==> config.mk <==
export PLATFORM = asap7
export DESIGN_NAME = mem_stage
export DESIGN_NICKNAME = d
export VERILOG_FILES = /design/src/rtl/mem_stage_pkg.sv /design/src/rtl/mem_stage_pipe_reg.sv /design/src/rtl/mem_stage.sv
export SDC_FILE = /design/constraint.sdc
export NUM_CORES = 1
export LEC_CHECK = 0
export ABC_AREA = 1
export BUFFER_PORTS_ARGS = -buffer_cell BUFx4_ASAP7_75t_R
export CAP_MARGIN = 20
export CORE_ASPECT_RATIO = 1.5
export CORE_MARGIN = 1
export CORE_UTILIZATION = 45
export CORNER = TC
export DETAILED_ROUTE_END_ITERATION = 12
export GPL_TIMING_DRIVEN = 0
export HOLD_SLACK_MARGIN = 5.0
export PLACE_DENSITY = 0.8
export SLEW_MARGIN = 20
export SYNTH_ARGS = -nofsm -noshare
export SYNTH_HDL_FRONTEND = slang
export SYNTH_HIERARCHICAL = 1
export SYNTH_MINIMUM_KEEP_SIZE = 0
export SYNTH_SLANG_ARGS = --single-unit
==> constraint.sdc <==
# times in ps, capacitances in fF
create_clock -name clk_i -period 870 [get_ports clk_i]
set_input_delay 174 -clock clk_i [delete_from_list [all_inputs] [get_ports clk_i]]
set_output_delay 174 -clock clk_i [all_outputs]
set_load 0.5 [all_outputs]
==> src/rtl/mem_stage_pkg.sv <==
// Shared Y86-64 encodings for the memory stage: icodes, status codes,
// register sentinel and the bubble value of each pipeline-register field.
package mem_stage_pkg;

  localparam int unsigned DATA_BUS = 64;
  localparam int unsigned ADDR_BUS = 64;

  typedef enum logic [2:0] {
    SAOK = 3'd1,
    SHLT = 3'd2,
    SADR = 3'd3,
    SINS = 3'd4
  } stat_e;

  typedef enum logic [3:0] {
    IHALT   = 4'h0,
    INOP    = 4'h1,
    IRRMOVQ = 4'h2,
    IIRMOVQ = 4'h3,
    IRMMOVQ = 4'h4,
    IMRMOVQ = 4'h5,
    IOPQ    = 4'h6,
    IJXX    = 4'h7,
    ICALL   = 4'h8,
    IRET    = 4'h9,
    IPUSHQ  = 4'hA,
    IPOPQ   = 4'hB
  } icode_e;

  localparam logic [3:0] RNONE = 4'hF;

  localparam logic [2:0] BUBBLE_STAT  = SAOK;
  localparam logic [3:0] BUBBLE_ICODE = INOP;
  localparam logic [3:0] BUBBLE_REG   = RNONE;

  function automatic logic is_mem_read(input logic [3:0] icode);
    return (icode == IMRMOVQ) || (icode == IPOPQ) || (icode == IRET);
  endfunction

  function automatic logic is_mem_write(input logic [3:0] icode);
    return (icode == IRMMOVQ) || (icode == IPUSHQ) || (icode == ICALL);
  endfunction

  // POPQ and RET address the stack through the old %rsp carried in valA.
  function automatic logic uses_vala_addr(input logic [3:0] icode);
    return (icode == IPOPQ) || (icode == IRET);
  endfunction

endpackage

==> src/rtl/mem_stage_pipe_reg.sv <==
// Width-parameterised pipeline register with async reset, stall and bubble;
// reset and bubble both load the BUBBLE value, bubble wins over stall.
module pipe_reg
  import mem_stage_pkg::*;
#(
  parameter int unsigned    W      = 8,
  parameter logic [W-1:0]   BUBBLE = '0
) (
  input  logic         clk_i,
  input  logic         rst_i,
  input  logic         stall_i,
  input  logic         bubble_i,
  input  logic [W-1:0] d_i,
  output logic [W-1:0] q_o
);

  logic [W-1:0] data_d;
  logic [W-1:0] data_q;

  always_comb begin
    data_d = data_q;
    if (bubble_i) begin
      data_d = BUBBLE;
    end else if (!stall_i) begin
      data_d = d_i;
    end
  end

  always_ff @(posedge clk_i or posedge rst_i) begin
    if (rst_i) begin
      data_q <= BUBBLE;
    end else begin
      data_q <= data_d;
    end
  end

  assign q_o = data_q;

endmodule

==> src/rtl/mem_stage.sv <==
// Y86-64 memory stage: E->M register, data-RAM access decode, status merge,
// M->W register and the sticky architectural exception state.
module mem_stage
  import mem_stage_pkg::*;
#(
  parameter int unsigned DATA_W = DATA_BUS,
  parameter int unsigned ADDR_W = ADDR_BUS
) (
  input  logic              clk_i,
  input  logic              rst_i,
  input  logic [2:0]        e_stat_i,
  input  logic [3:0]        e_icode_i,
  input  logic [DATA_W-1:0] e_valE_i,
  input  logic [DATA_W-1:0] e_valA_i,
  input  logic [3:0]        e_dstE_i,
  input  logic [3:0]        e_dstM_i,
  input  logic              m_stall_i,
  input  logic              m_bubble_i,
  input  logic              w_stall_i,
  output logic              dmem_r_en_o,
  output logic              dmem_w_en_o,
  output logic [ADDR_W-1:0] dmem_addr_o,
  output logic [DATA_W-1:0] dmem_wdata_o,
  input  logic [DATA_W-1:0] dmem_rdata_i,
  input  logic              dmem_error_i,
  output logic [2:0]        m_stat_o,
  output logic [3:0]        m_icode_o,
  output logic [DATA_W-1:0] m_valE_o,
  output logic [DATA_W-1:0] m_valM_o,
  output logic [3:0]        m_dstE_o,
  output logic [3:0]        m_dstM_o,
  output logic [2:0]        W_stat_o,
  output logic [3:0]        W_icode_o,
  output logic [DATA_W-1:0] W_valE_o,
  output logic [DATA_W-1:0] W_valM_o,
  output logic [3:0]        W_dstE_o,
  output logic [3:0]        W_dstM_o,
  output logic [2:0]        cpu_stat_o
);

  // Both registers are {stat, icode, data, data, reg, reg}.
  localparam int unsigned PR_W = 3 + 4 + 2 * DATA_W + 4 + 4;
  localparam logic [PR_W-1:0] PR_BUBBLE =
    {BUBBLE_STAT, BUBBLE_ICODE, {DATA_W{1'b0}}, {DATA_W{1'b0}}, BUBBLE_REG, BUBBLE_REG};

  logic [PR_W-1:0]   m_reg;
  logic [2:0]        mr_stat;
  logic [3:0]        mr_icode;
  logic [DATA_W-1:0] mr_valE;
  logic [DATA_W-1:0] mr_valA;
  logic [3:0]        mr_dstE;
  logic [3:0]        mr_dstM;

  logic [PR_W-1:0]   w_next;
  logic [PR_W-1:0]   w_reg;
  logic              w_hold;

  logic              mem_rd;
  logic              mem_wr;
  logic              exc_d;
  logic              exc_q;

  pipe_reg #(
    .W      (PR_W),
    .BUBBLE (PR_BUBBLE)
  ) u_m_reg (
    .clk_i    (clk_i),
    .rst_i    (rst_i),
    .stall_i  (m_stall_i),
    .bubble_i (m_bubble_i),
    .d_i      ({e_stat_i, e_icode_i, e_valE_i, e_valA_i, e_dstE_i, e_dstM_i}),
    .q_o      (m_reg)
  );

  assign {mr_stat, mr_icode, mr_valE, mr_valA, mr_dstE, mr_dstM} = m_reg;

  always_comb begin
    mem_rd       = is_mem_read(mr_icode);
    mem_wr       = is_mem_write(mr_icode);
    dmem_r_en_o  = mem_rd & ~rst_i;
    // Stores must never commit behind or under an exception.
    dmem_w_en_o  = mem_wr & ~dmem_error_i & ~exc_q & ~rst_i
                 & (mr_stat == SAOK) & (W_stat_o == SAOK);
    dmem_addr_o  = ADDR_W'(uses_vala_addr(mr_icode) ? mr_valA : mr_valE);
    dmem_wdata_o = mr_valA;
    m_valM_o     = mem_rd ? dmem_rdata_i : '0;
    m_stat_o     = ((mem_rd | mem_wr) & dmem_error_i) ? SADR : mr_stat;
  end

  assign m_icode_o = mr_icode;
  assign m_valE_o  = mr_valE;
  assign m_dstE_o  = mr_dstE;
  assign m_dstM_o  = mr_dstM;

  assign w_hold = w_stall_i | exc_q;
  assign w_next = {m_stat_o, mr_icode, mr_valE, m_valM_o, mr_dstE, mr_dstM};

  pipe_reg #(
    .W      (PR_W),
    .BUBBLE (PR_BUBBLE)
  ) u_w_reg (
    .clk_i    (clk_i),
    .rst_i    (rst_i),
    .stall_i  (w_hold),
    .bubble_i (1'b0),
    .d_i      (w_next),
    .q_o      (w_reg)
  );

  assign {W_stat_o, W_icode_o, W_valE_o, W_valM_o, W_dstE_o, W_dstM_o} = w_reg;

  always_comb begin
    exc_d = exc_q;
    if (!w_hold && (m_stat_o != SAOK)) begin
      exc_d = 1'b1;
    end
  end

  always_ff @(posedge clk_i or posedge rst_i) begin
    if (rst_i) begin
      exc_q <= 1'b0;
    end else begin
      exc_q <= exc_d;
    end
  end

  // A bubble in W already carries AOK, so W's status is the CPU status.
  assign cpu_stat_o = W_stat_o;

endmodule

* Yosys cells after proc, flatten, opt, wreduce, memory -nomap -nowiden *
Cells that the tools add are included.

word-level totals
  output and inout port bits = 419
  logic and storage cells = 37
  input port bits = 213
  bits in registers = 287

operators by class
  bitwise operators = 12
  reduce and logical (&&, ||, !) cells = 7
  eq/ne operators = 10
  mux-type cells = 5

operator list
  cell                                                   number
  two-way mux 143 bit                                    2
  two-way mux 64 bit                                     2
  == test 4 bit, second input constant                   4
  == test 4 x 3 -> 1 bit, second input constant          2
  bitwise AND 1 bit                                      7
  == test 3 x 1 -> 1 bit, second input constant          2
  logical OR 1 bit                                       5
  two-way mux 3 bit                                      1
  inequality test 3 x 1 -> 1 bit, second input constant  1
  NOT 1 bit                                              3
  inequality test 2 x 1 -> 1 bit, second input constant  1
  OR 1 bit                                               2
  logical AND 1 bit                                      1
  zero test 1 bit                                        1

* Logic depth before layout (Yosys ltp) *
Gate-level depths: netlist (run 1).

  depth in word-level cells = 8
  mapped depth = 9
  mapped depth without buffers = 8

* Hierarchy *
Netlist (run 1), hierarchy kept.

modules (own cells, without submodules)
  module     area each (sq um)  instances  seq. area each (sq um)  cells an instance
  pipe_reg   115.517            2          54.208                  764
  mem_stage  23.357             1          0.379                   260

* Least setup slack after synthesis (run 1) *
OpenSTA, ideal clock, no wires.

  path type = input -> output
  from = input port dmem_error_i
  to = output port dmem_w_en_o
  cell stages on the path = 3
  data required time = 696.0 ps
  arrival = 233.2 ps
  slack = 462.8 ps
  buffers on the path = 0
  cells stage by stage = OR2x2 > NOR2x1 > AND4x1

on the way
  word-level cells in the longest chain between the ends = 6

ends and longest elaborated chain
  item                             RTL line         RTL
  from (decl)                      mem_stage.sv:25  input logic dmem_error_i,
  NOT 1 bit                        mem_stage.sv:82  dmem_w_en_o = mem_wr & ~dmem_error_i & ~exc_q & ~rst_i
  bitwise AND 1 bit (3 in series)  mem_stage.sv:82
  bitwise AND 1 bit (2 in series)  mem_stage.sv:83  & (mr_stat == SAOK) & (W_stat_o == SAOK);
  to (decl)                        mem_stage.sv:21  output logic dmem_w_en_o,

No other way between the ends.

* Final worst setup path (run 1) *
  from = register u_m_reg.data_q[136] (netlist: u_m_reg/q_o[136])
  to = output port dmem_addr_o[36]

on the way
  word-level cells in the longest chain between the ends = 3
  elaborated cells between the ends (all ways) = 4
  classes of those cells = eq/ne (2); mux (1); reduce/logical (1)

ends and longest elaborated chain
  item                    RTL line                  RTL
  from (decl)             mem_stage_pipe_reg.sv:18  logic [W-1:0] data_q;
  from (signal assigned)  mem_stage_pipe_reg.sv:33  data_q <= data_d;
  == test 4 bit           mem_stage_pkg.sv:46       return (icode == IPOPQ) || (icode == IRET);
  logical OR 1 bit *      mem_stage_pkg.sv:46
  two-way mux 64 bit *    mem_stage.sv:84           dmem_addr_o = ADDR_W'(uses_vala_addr(mr_icode) ? mr_valA : mr_valE);
  to (decl)               mem_stage.sv:22           output logic [ADDR_W-1:0] dmem_addr_o,

Mark *: on every way between the ends. The rest lies on a longest branch, timed or not.

==> impl_metrics.csv, run 1 <==
group,metric,value,unit
die,start_util,45.42,%
power_and_ir_drop,power_frac_comb,26.5,%
clock_tree,cts_max_level,1,
setup_path,rr_startpoint,"u_m_reg/q_o[139]",
timing,fin_tns_setup,0,ps
timing,slew_headroom,56.62,%
logic_synthesis,yosysUniqueCellTypes,24,
timing,worstMarginPinSlew,138.8,ps
logic_synthesis,synth_cells,1788,
clock_tree,cts_resized,0,
timing,setup_viol,0,
finish,antenna_cells,0,
die,die_area,666.4,um^2
clock_tree,numCtsBuffers,16,
power_and_ir_drop,p_clk_share,39.1,%
power_and_ir_drop,pwr-share-seq,34.4,%
clock_tree,cts_buffer_depth,3,
clock_tree,cts_setup_buffers,0,
power_and_ir_drop,p_sw,0.0002489,W
drt,routed_wl,7475,um
worst_hold_path,hp-start,"u_m_reg/q_o[7]",
logic_synthesis,yosysTopAreaCell,"DFFASRHQNx1",
clock_tree,clock_latency,89,ps
timing,timing.fmax,1.731,GHz
timing,timing.final.crit_share,66.42,%
drt,ant_nets,0,
setup_path,critPathArrivalTime,404,ps
die,chipWidth,21.41,um
die,core,560.1,um^2
job,maxCapViolations,0,
power_and_ir_drop,p_leak,296.7,nW
drt,routed_via_density,6.627,
logic_synthesis,yosysSeqAreaShare,42.77,%
clock_tree,clk_pin_slew,18,ps
power_and_ir_drop,powerDensity,2142,nW/um^2
finish,final_layout_size_suffix_gt1_share,32.26,%
clock_tree,cts-root-buf,"BUFx8",
logic_synthesis,synth.cell_area,254.4,um^2
clock_tree,ctsHoldBuffers,0,
timing,drv_slew,0,
global_routing,grt_pass1_wl,10930,um
finish,area_growth,36.33,%
logic_synthesis,ys_seq_elements,287,
finish,layout_commonest_cell,"BUFx4",
logic_synthesis,syn_area_per_cell,0.1423,um^2
drt,routedWlPerCell,2.533,um
global_routing,grt_pass1_vias,18760,
setup_path,cp.required,696,ps
drt,drc_errors,0,
timing,timing.hold.ws,56.23,ps
placement,io_buffers,630,
power_and_ir_drop,p_int,0.0004938,W
finish,layout.cells.most_common_list,"BUFx4 (630), NAND2x1 (399), INVx1 (295)",
logic_synthesis,synth.area.top_cells,"DFFASRHQNx1 (43%), NAND3x1 (18%), NAND2x1 (14%), AOI21x1 (6.7%), INVx1 (5.1%)",
setup_path,crit_type,"flop to output pin",
timing,period_needed,577.8,ps
placement,dp_hpwl,6139,um
timing,finalHoldViolCount,0,
finish,final_util,61.92,%
drt,firstDrtPassIters,6,
setup_path,critical_path.startpoint_type,"flop",
global_routing,grt_max_degree,45,
timing,finClkSkew,9.438,ps
setup_path,critPathMaxFanout,10,
finish,fillCellCount,2934,
worst_hold_path,min_path_type,"flop to flop",
logic_synthesis,synth.top_cell.area_share,42.77,%
die,die_h,31.12,um
timing,rsz0062_at_grt,"no",
placement,gp_congestion,0.6078,
clock_tree,cts_sinks,287,
global_routing,grt_usage,13.16,%
logic_synthesis,ys_warn_count,34,
status,status,"finished clean",
die,io_pins,632,
global_routing,grt-ovfl-total,0,
setup_path,end_kind,"output pin",
clock_tree,cts_tree,"done",
drt,num_vias,19560,
drt,drt-initial-drc-count,315,
finish,num-nets-final,2940,
die,row_count,107,
setup_path,worstSetupStartpoint,"u_m_reg/q_o[136]",
power_and_ir_drop,switching_share,33.50,%
power_and_ir_drop,peakVddDrop,0.001517,V
registers in the layout, indices dropped and copies added (netlist names):
| signal | count |
|---|---|
| u_w_reg/q_o | 143 |
| u_m_reg/q_o | 143 |
| exc_q | 1 |
cell type report:
| type | count | area, um^2 | area share (%) |
|---|---|---|---|
| tie cells | 289 | 12.64 | 3.645 |
| repair buffers | 636 | 66.81 | 19.26 |
| clock inverters | 4 | 0.5540 | 0.1598 |
| plain buffers | 145 | 13.78 | 3.973 |
| well taps | 214 | 6.240 | 1.799 |
| clock buffers | 24 | 6.255 | 1.804 |
| flip-flops and latches | 287 | 108.8 | 31.37 |
| multi-input cells | 1050 | 118.3 | 34.10 |
| inverters | 302 | 13.46 | 3.880 |
metal layers:
layer,wire length (um),GRT usage (%)
M5,392,4.218
M4,945,5.567
M7,0,0
M2,2361,25.94
M6,0,0.01890
M3,3774,28.46
power by group through the flow:
stage	Sequential (W)	Combinational, W	Clock [W]
after detailed placement	0.000262	0.000195	0
after floorplan	0.000262	0.000109	0
final	0.000255	0.000197	0.000291
after global routing	0.000256	0.000205	0.000302
after global placement	0.000262	0.000189	0
after CTS	0.000256	0.000195	0.000292
per-stage QoR:
step                      cells  cell area, um^2  setup slack (ps)  total power (W)
after floorplan            2073            266.9             136.5        0.0003707
after global placement     2917            337.4            -69.19        0.0004512
after detailed placement   2923            340.0             380.8        0.0004566
after CTS                  2951            346.8             284.8        0.0007431
after global routing       2951            346.8             272.2        0.0007626
final                      2951            346.8             292.2        0.0007430
worst paths after layout:
| path | end | slack [ps] | cells after the start |
|---|---|---|---|
| setup / recovery | dmem_addr_o[36] | 292 | 6 |
| hold / removal | u_m_reg/q_o[7] | 56 | 1 |
| setup reg to reg | u_w_reg/q_o[41] | 582 | 8 |
| hold reg to reg | u_m_reg/q_o[7] | 56 | 1 |
| max in group asynchronous | u_w_reg/q_o[4] | 600 | 4 |
| min in group asynchronous | exc_q | 102 | 2 |
cell usage after synthesis:
cell,instances
AO21x1,65
NAND3x1,281
OA21x2,64
BUFx4f,26
AND4x1,1
AOI21x1,147
DFFASRHQNx1,287
TIELOx1,1
BUFx5,2
TIEHIx1,3
INVx5,2
BUFx3,30
INVx1,297
OR2x2,1
BUFx6f,16
BUFx12f,2
AND3x1,66
NOR2x1,2
NAND2x1,399
INVx2,3
NAND2x2,1
OAI21x1,22
BUFx2,69
AND2x2,1
cell families (layout without fill, tap and decap cells):
group | after synthesis | in the layout | synth area share (%)
AND/OR/NAND/NOR | 752 | 752 | 33.94
buffers and inverters | 447 | 1111 | 10.67
AO/OA/AOI/OAI | 298 | 298 | 12.55
flip-flops | 287 | 287 | 42.77
other | 4 | 289 | 0.06878
worst max-delay path, stage by stage, from the launching register on:
cell and delay [ps]:
DFFASRHQNx1 66, INVx1 38, INVx1 30, NOR2x1 71, BUFx2 54, AO21x1 28, BUFx4 26
Power figures use the tool's default switching activity.
==> run 2: changes to the inputs <==
- clock period: 870 -> 560 ps (I/O delays scaled with it)
==> impl_metrics.csv, run 2 (same netlist as run 1, synthesis figures left out) <==
group,metric,value,unit
clock_tree,cts_setup_buffers,0,
die,core,560.1,um^2
die,die_h,31.12,um
setup_path,rr_endpoint,"u_w_reg/q_o[44]",
die,die_area,666.4,um^2
finish,final_util,61.77,%
finish,area_growth,35.99,%
timing,rsz0062_at_grt,"no",
drt,routed_wl,7291,um
clock_tree,cts_tree,"done",
drt,num_vias,19510,
die,io_pins,632,
power_and_ir_drop,p_leak,295.6,nW
status,status,"finished clean",
power_and_ir_drop,peakVddDrop,0.002458,V
power_and_ir_drop,p_sw,0.0003800,W
finish,layout_commonest_cell,"BUFx4",
clock_tree,cts_sinks,287,
setup_path,r2r_slack,268,ps
placement,dp_hpwl,5987,um
clock_tree,ctsHoldBuffers,0,
setup_path,crit_type,"flop to output pin",
finish,layout.cells.most_common_list,"BUFx4 (630), NAND2x1 (399), INVx1 (295)",
drt,drc_errors,0,
setup_path,critical_path.startpoint_type,"flop",
timing,drv_slew,0,
drt,routed-wl-m4,977,um
drt,routed_via_density,6.615,
power_and_ir_drop,finalPower,0.001135,W
die,start_util,45.42,%
setup_path,cp.required,448,ps
clock_tree,numCtsBuffers,16,
setup_path,critPathArrivalTime,404,ps
setup_path,r2r_cells,9,
placement,io_buffers,630,
timing,fin_tns_setup,0,ps
setup_path,end_kind,"output pin",
clock_tree,clock_latency,86,ps
drt,firstDrtPassIters,6,
drt,wl_m3,3575,um
clock_tree,cts_buffer_depth,3,
clock_tree,cts-root-buf,"BUFx8",
die,chipWidth,21.41,um
worst_hold_path,min_path_type,"input pin to async pin",
timing,slew_headroom,57.80,%
clock_tree,cts_resized,0,
setup_path,rr_startpoint,"u_m_reg/q_o[137]",
finish,multi_input_area,118.3,um^2
power_and_ir_drop,switching_share,33.47,%
placement,gp_congestion,0.6037,
power_and_ir_drop,p_int,0.0007551,W
drt,drt-initial-drc-count,334,
timing,setup_viol,0,
global_routing,grt_pass1_vias,18470,
clock_tree,clk_pin_slew,17,ps
finish,num-nets-final,2939,
timing,period_needed,516.4,ps
finish,final_layout_size_suffix_gt1_share,32.21,%
global_routing,grt_usage,12.86,%
setup_path,crit_end,"dmem_addr_o[6]",
die,row_count,107,
global_routing,grt-ovfl-total,0,
timing,worstMarginPinSlew,135.0,ps
power_and_ir_drop,power_frac_comb,26.8,%
power_and_ir_drop,p_clk_share,38.3,%
timing,finClkSkew,7.450,ps
power_and_ir_drop,pwr-share-seq,35.0,%
finish,fillCellCount,2889,
drt,ant_nets,0,
global_routing,grt_pass1_wl,10730,um
timing,timing.fmax,1.937,GHz
finish,antenna_cells,0,
drt,m2_length,2339,um
timing,finalHoldViolCount,0,
clock_tree,cts_max_level,1,
setup_path,critPathMaxFanout,10,
power_and_ir_drop,powerDensity,3282,nW/um^2
setup_path,worstSetupStartpoint,"u_m_reg/q_o[136]",
finish,layout.area.seq,108.8,um^2
drt,routedWlPerCell,2.472,um
job,maxCapViolations,0,
global_routing,grt_max_degree,53,
timing,timing.final.crit_share,92.21,%
run 2: stage by stage:
stage          instance area (um^2)  std cells  hold WS, ps  setup slack [ps]
6_report                      345.9       2949        42.28             43.64
5_1_grt                       345.9       2949        38.96             31.64
4_1_cts                       345.9       2949        37.97             39.61
3_5_place_dp                  339.7       2922        56.74             135.1
3_3_place_gp                  337.4       2917        56.45             51.05
2_1_floorplan                 266.9       2073        54.82             167.2
run 2: worst max-delay path, stage by stage, from the launching register on:
cell         delay, ps
DFFASRHQNx1         65
INVx1               36
INVx1               31
NOR2x1              70
BUFx2               55
AO21x1              31
BUFx4               26
run 2: worst min path at each step:
stage,startpoint,end,slack [ps],depth (start not counted)
2_1_floorplan,u_m_reg/q_o[0],u_m_reg/q_o[0],55,1
3_5_place_dp,u_m_reg/q_o[4],u_m_reg/q_o[4],57,1
4_1_cts,rst_i,exc_q,38,2
6_report,rst_i,exc_q,42,2
3_3_place_gp,u_m_reg/q_o[1],u_m_reg/q_o[1],56,1
5_1_grt,rst_i,exc_q,39,2
run 2: per-layer routing:
metal	vias up	share of wire (%)	track usage [%]
M7	-	0	0
M5	2	5.4	4.327
M2	10610	32	26.17
M6	0	0.082	0
M3	1473	49	26.88
M4	270	13	5.613
M1	7154	-	-
run 2: layout make-up:
class                   instances  share of cell area (%)
multi-input cells            1050                   34.19
flip-flops and latches        287                   31.45
repair buffers                635                   19.22
plain buffers                 145                   3.983
inverters                     302                   3.899
tie cells                     289                   3.654
well taps                     214                   1.804
clock buffers                  25                   1.753
clock inverters                 2                 0.05058
run 2: power by group through the flow:
| stage | combinational [W] | clock (W) | sequential, W |
|---|---|---|---|
| floorplan | 0.000169 | 0 | 0.000406 |
| global placement | 0.000293 | 0 | 0.000407 |
| detailed placement | 0.000301 | 0 | 0.000407 |
| CTS | 0.000302 | 0.000437 | 0.000397 |
| global route | 0.000317 | 0.000454 | 0.000397 |
| finish | 0.000304 | 0.000435 | 0.000397 |
==> run 3: changes to the inputs <==
- CORE_UTILIZATION: 45 -> 50
- CTS_BUF_LIST: not set -> BUFx16f_ASAP7_75t_R
- PLACE_DENSITY: 0.8 -> 0.87
==> impl_metrics.csv, run 3 (same netlist as run 1, synthesis figures left out) <==
group,metric,value,unit
timing,setup_ws,56.21,ps
clock_tree,clock_latency,71,ps
drt,m2_length,2286,um
placement,dp_hpwl,6031,um
status,status,"finished clean",
setup_path,critPathMaxFanout,10,
drt,wl_m3,3629,um
die,chipWidth,20.42,um
timing,finClkSkew,6.973,ps
drt,ant_nets,0,
placement,dp_cells,2912,
timing,timing.fmax,1.985,GHz
timing,drv_slew,0,
finish,fillCellCount,2455,
die,io_pins,632,
timing,rsz0062_at_grt,"no",
die,die_h,29.63,um
placement,gp_congestion,0.6205,
timing,period_needed,503.8,ps
global_routing,grt_max_degree,63,
drt,firstDrtPassIters,4,
power_and_ir_drop,p_leak,294.1,nW
global_routing,grt-ovfl-total,0,
drt,num_vias,19730,
power_and_ir_drop,peakVddDrop,0.002119,V
die,die_area,604.9,um^2
clock_tree,cts_sinks,287,
finish,fin_area,344.6,um^2
finish,layout_commonest_cell,"BUFx4",
die,start_util,50.31,%
timing,slew_headroom,53.85,%
clock_tree,cts_max_level,1,
job,maxCapViolations,0,
timing,setup_viol,0,
drt,drc_errors,0,
drt,routed_via_density,6.718,
setup_path,end_kind,"output pin",
finish,final_layout_size_suffix_gt1_share,32.02,%
die,row_count,102,
worst_hold_path,min_path_type,"flop to flop",
drt,routed_wl,7387,um
drt,routedWlPerCell,2.515,um
setup_path,crit_type,"flop to output pin",
setup_path,cp.required,448,ps
timing,finalHoldViolCount,0,
global_routing,grt_usage,14.43,%
placement,dp_worst_setup_slack,135.0,ps
clock_tree,cts_setup_buffers,0,
finish,num-nets-final,2938,
finish,layout.cells.most_common_list,"BUFx4 (630), NAND2x1 (399), INVx1 (299)",
timing,worstMarginPinSlew,147.7,ps
power_and_ir_drop,powerDensity,3188,nW/um^2
finish,area_growth,35.48,%
timing,timing.final.crit_share,89.96,%
finish,antenna_cells,0,
drt,routed-wl-m4,1188,um
global_routing,grt_pass1_wl,10880,um
finish,final_cells,2937,
placement,io_buffers,630,
placement,placed_cell_area,339.3,um^2
clock_tree,cts_tree,"done",
die,core,505.6,um^2
timing,fin_tns_setup,0,ps
setup_path,critPathArrivalTime,392,ps
clock_tree,cts_resized,0,
clock_tree,ctsHoldBuffers,0,
global_routing,grt_pass1_vias,18860,
clock_tree,clk_pin_slew,19,ps
setup_path,critical_path.startpoint_type,"flop",
drt,drt-initial-drc-count,262,
clock_tree,numCtsBuffers,15,
clock_tree,cts_buffer_depth,3,
clock_tree,cts-root-buf,"BUFx16f",
==> run 3: cell types whose count changed in the layout (fill, tap and decap cells not counted), moves of 2 or more <==
cell,previous run,this run
BUFx16f,14,16
INVx2,3,8
BUFx2,73,69
INVx1,295,299
INVx4,2,0
BUFx10,2,0
BUFx8,5,0
==> run 3: path summary, 6_finish.rpt <==
path                                       start          endpoint  slack, ps  depth (start not counted)
max in group asynchronous                  rst_i   u_m_reg/q_o[43]        359                          4
worst max-delay path            u_m_reg/q_o[136]    dmem_addr_o[6]         56                          6
worst min register to register  u_m_reg/q_o[140]  u_m_reg/q_o[140]         56                          1
worst max register to register  u_m_reg/q_o[138]  u_w_reg/q_o[140]        264                          9
worst min-delay path            u_m_reg/q_o[140]  u_m_reg/q_o[140]         56                          1
min in group asynchronous                  rst_i             exc_q         59                          2
==> run 3: through the flow <==
step	hold WS [ps]	utilization (%)	total power, W
global placement	56.31	66.68	0.0006998
finish	55.80	68.16	0.001099
floorplan	54.82	-	0.0005755
detailed placement	56.70	67.10	0.0007080
global route	53.26	68.16	0.001130
CTS	53.60	68.16	0.001098
==> run 3: area by class of cell <==
type | count | area [um^2] | area share [%]
Buffer | 145 | 13.78 | 3.998
Clock buffer | 15 | 4.811 | 1.396
Clock inverter | 10 | 0.5395 | 0.1565
Inverter | 302 | 13.49 | 3.913
Multi-Input combinational cell | 1050 | 118.3 | 34.32
Sequential cell | 287 | 108.8 | 31.57
Tap cell | 204 | 5.949 | 1.726
Tie cell | 289 | 12.64 | 3.668
Timing Repair Buffer | 635 | 66.37 | 19.26
==> run 3: worst max-delay path: stages (launching register included) <==
cell	delay (ps)
DFFASRHQNx1	67
INVx1	35
INVx1	29
NOR2x1	76
BUFx2	56
AO21x1	30
BUFx4	27
==> run 3: metal layers <==
layer	GRT usage (%)	vias up	part of all wire, %
M5	3.354	2	3.7
M1	-	7151	-
M3	30.34	1612	49
M2	29.32	10720	31
M7	0	-	0
M4	7.695	245	16
M6	0	0	0.081
==> run 3: power by group <==
group	total, W	leakage [nW]	switching (W)	internal [W]
clock network	0.000397	8.11	0.000206	0.000190
registers	0.000397	43.3	0.00000565	0.000391
logic	0.000305	243	0.000167	0.000138
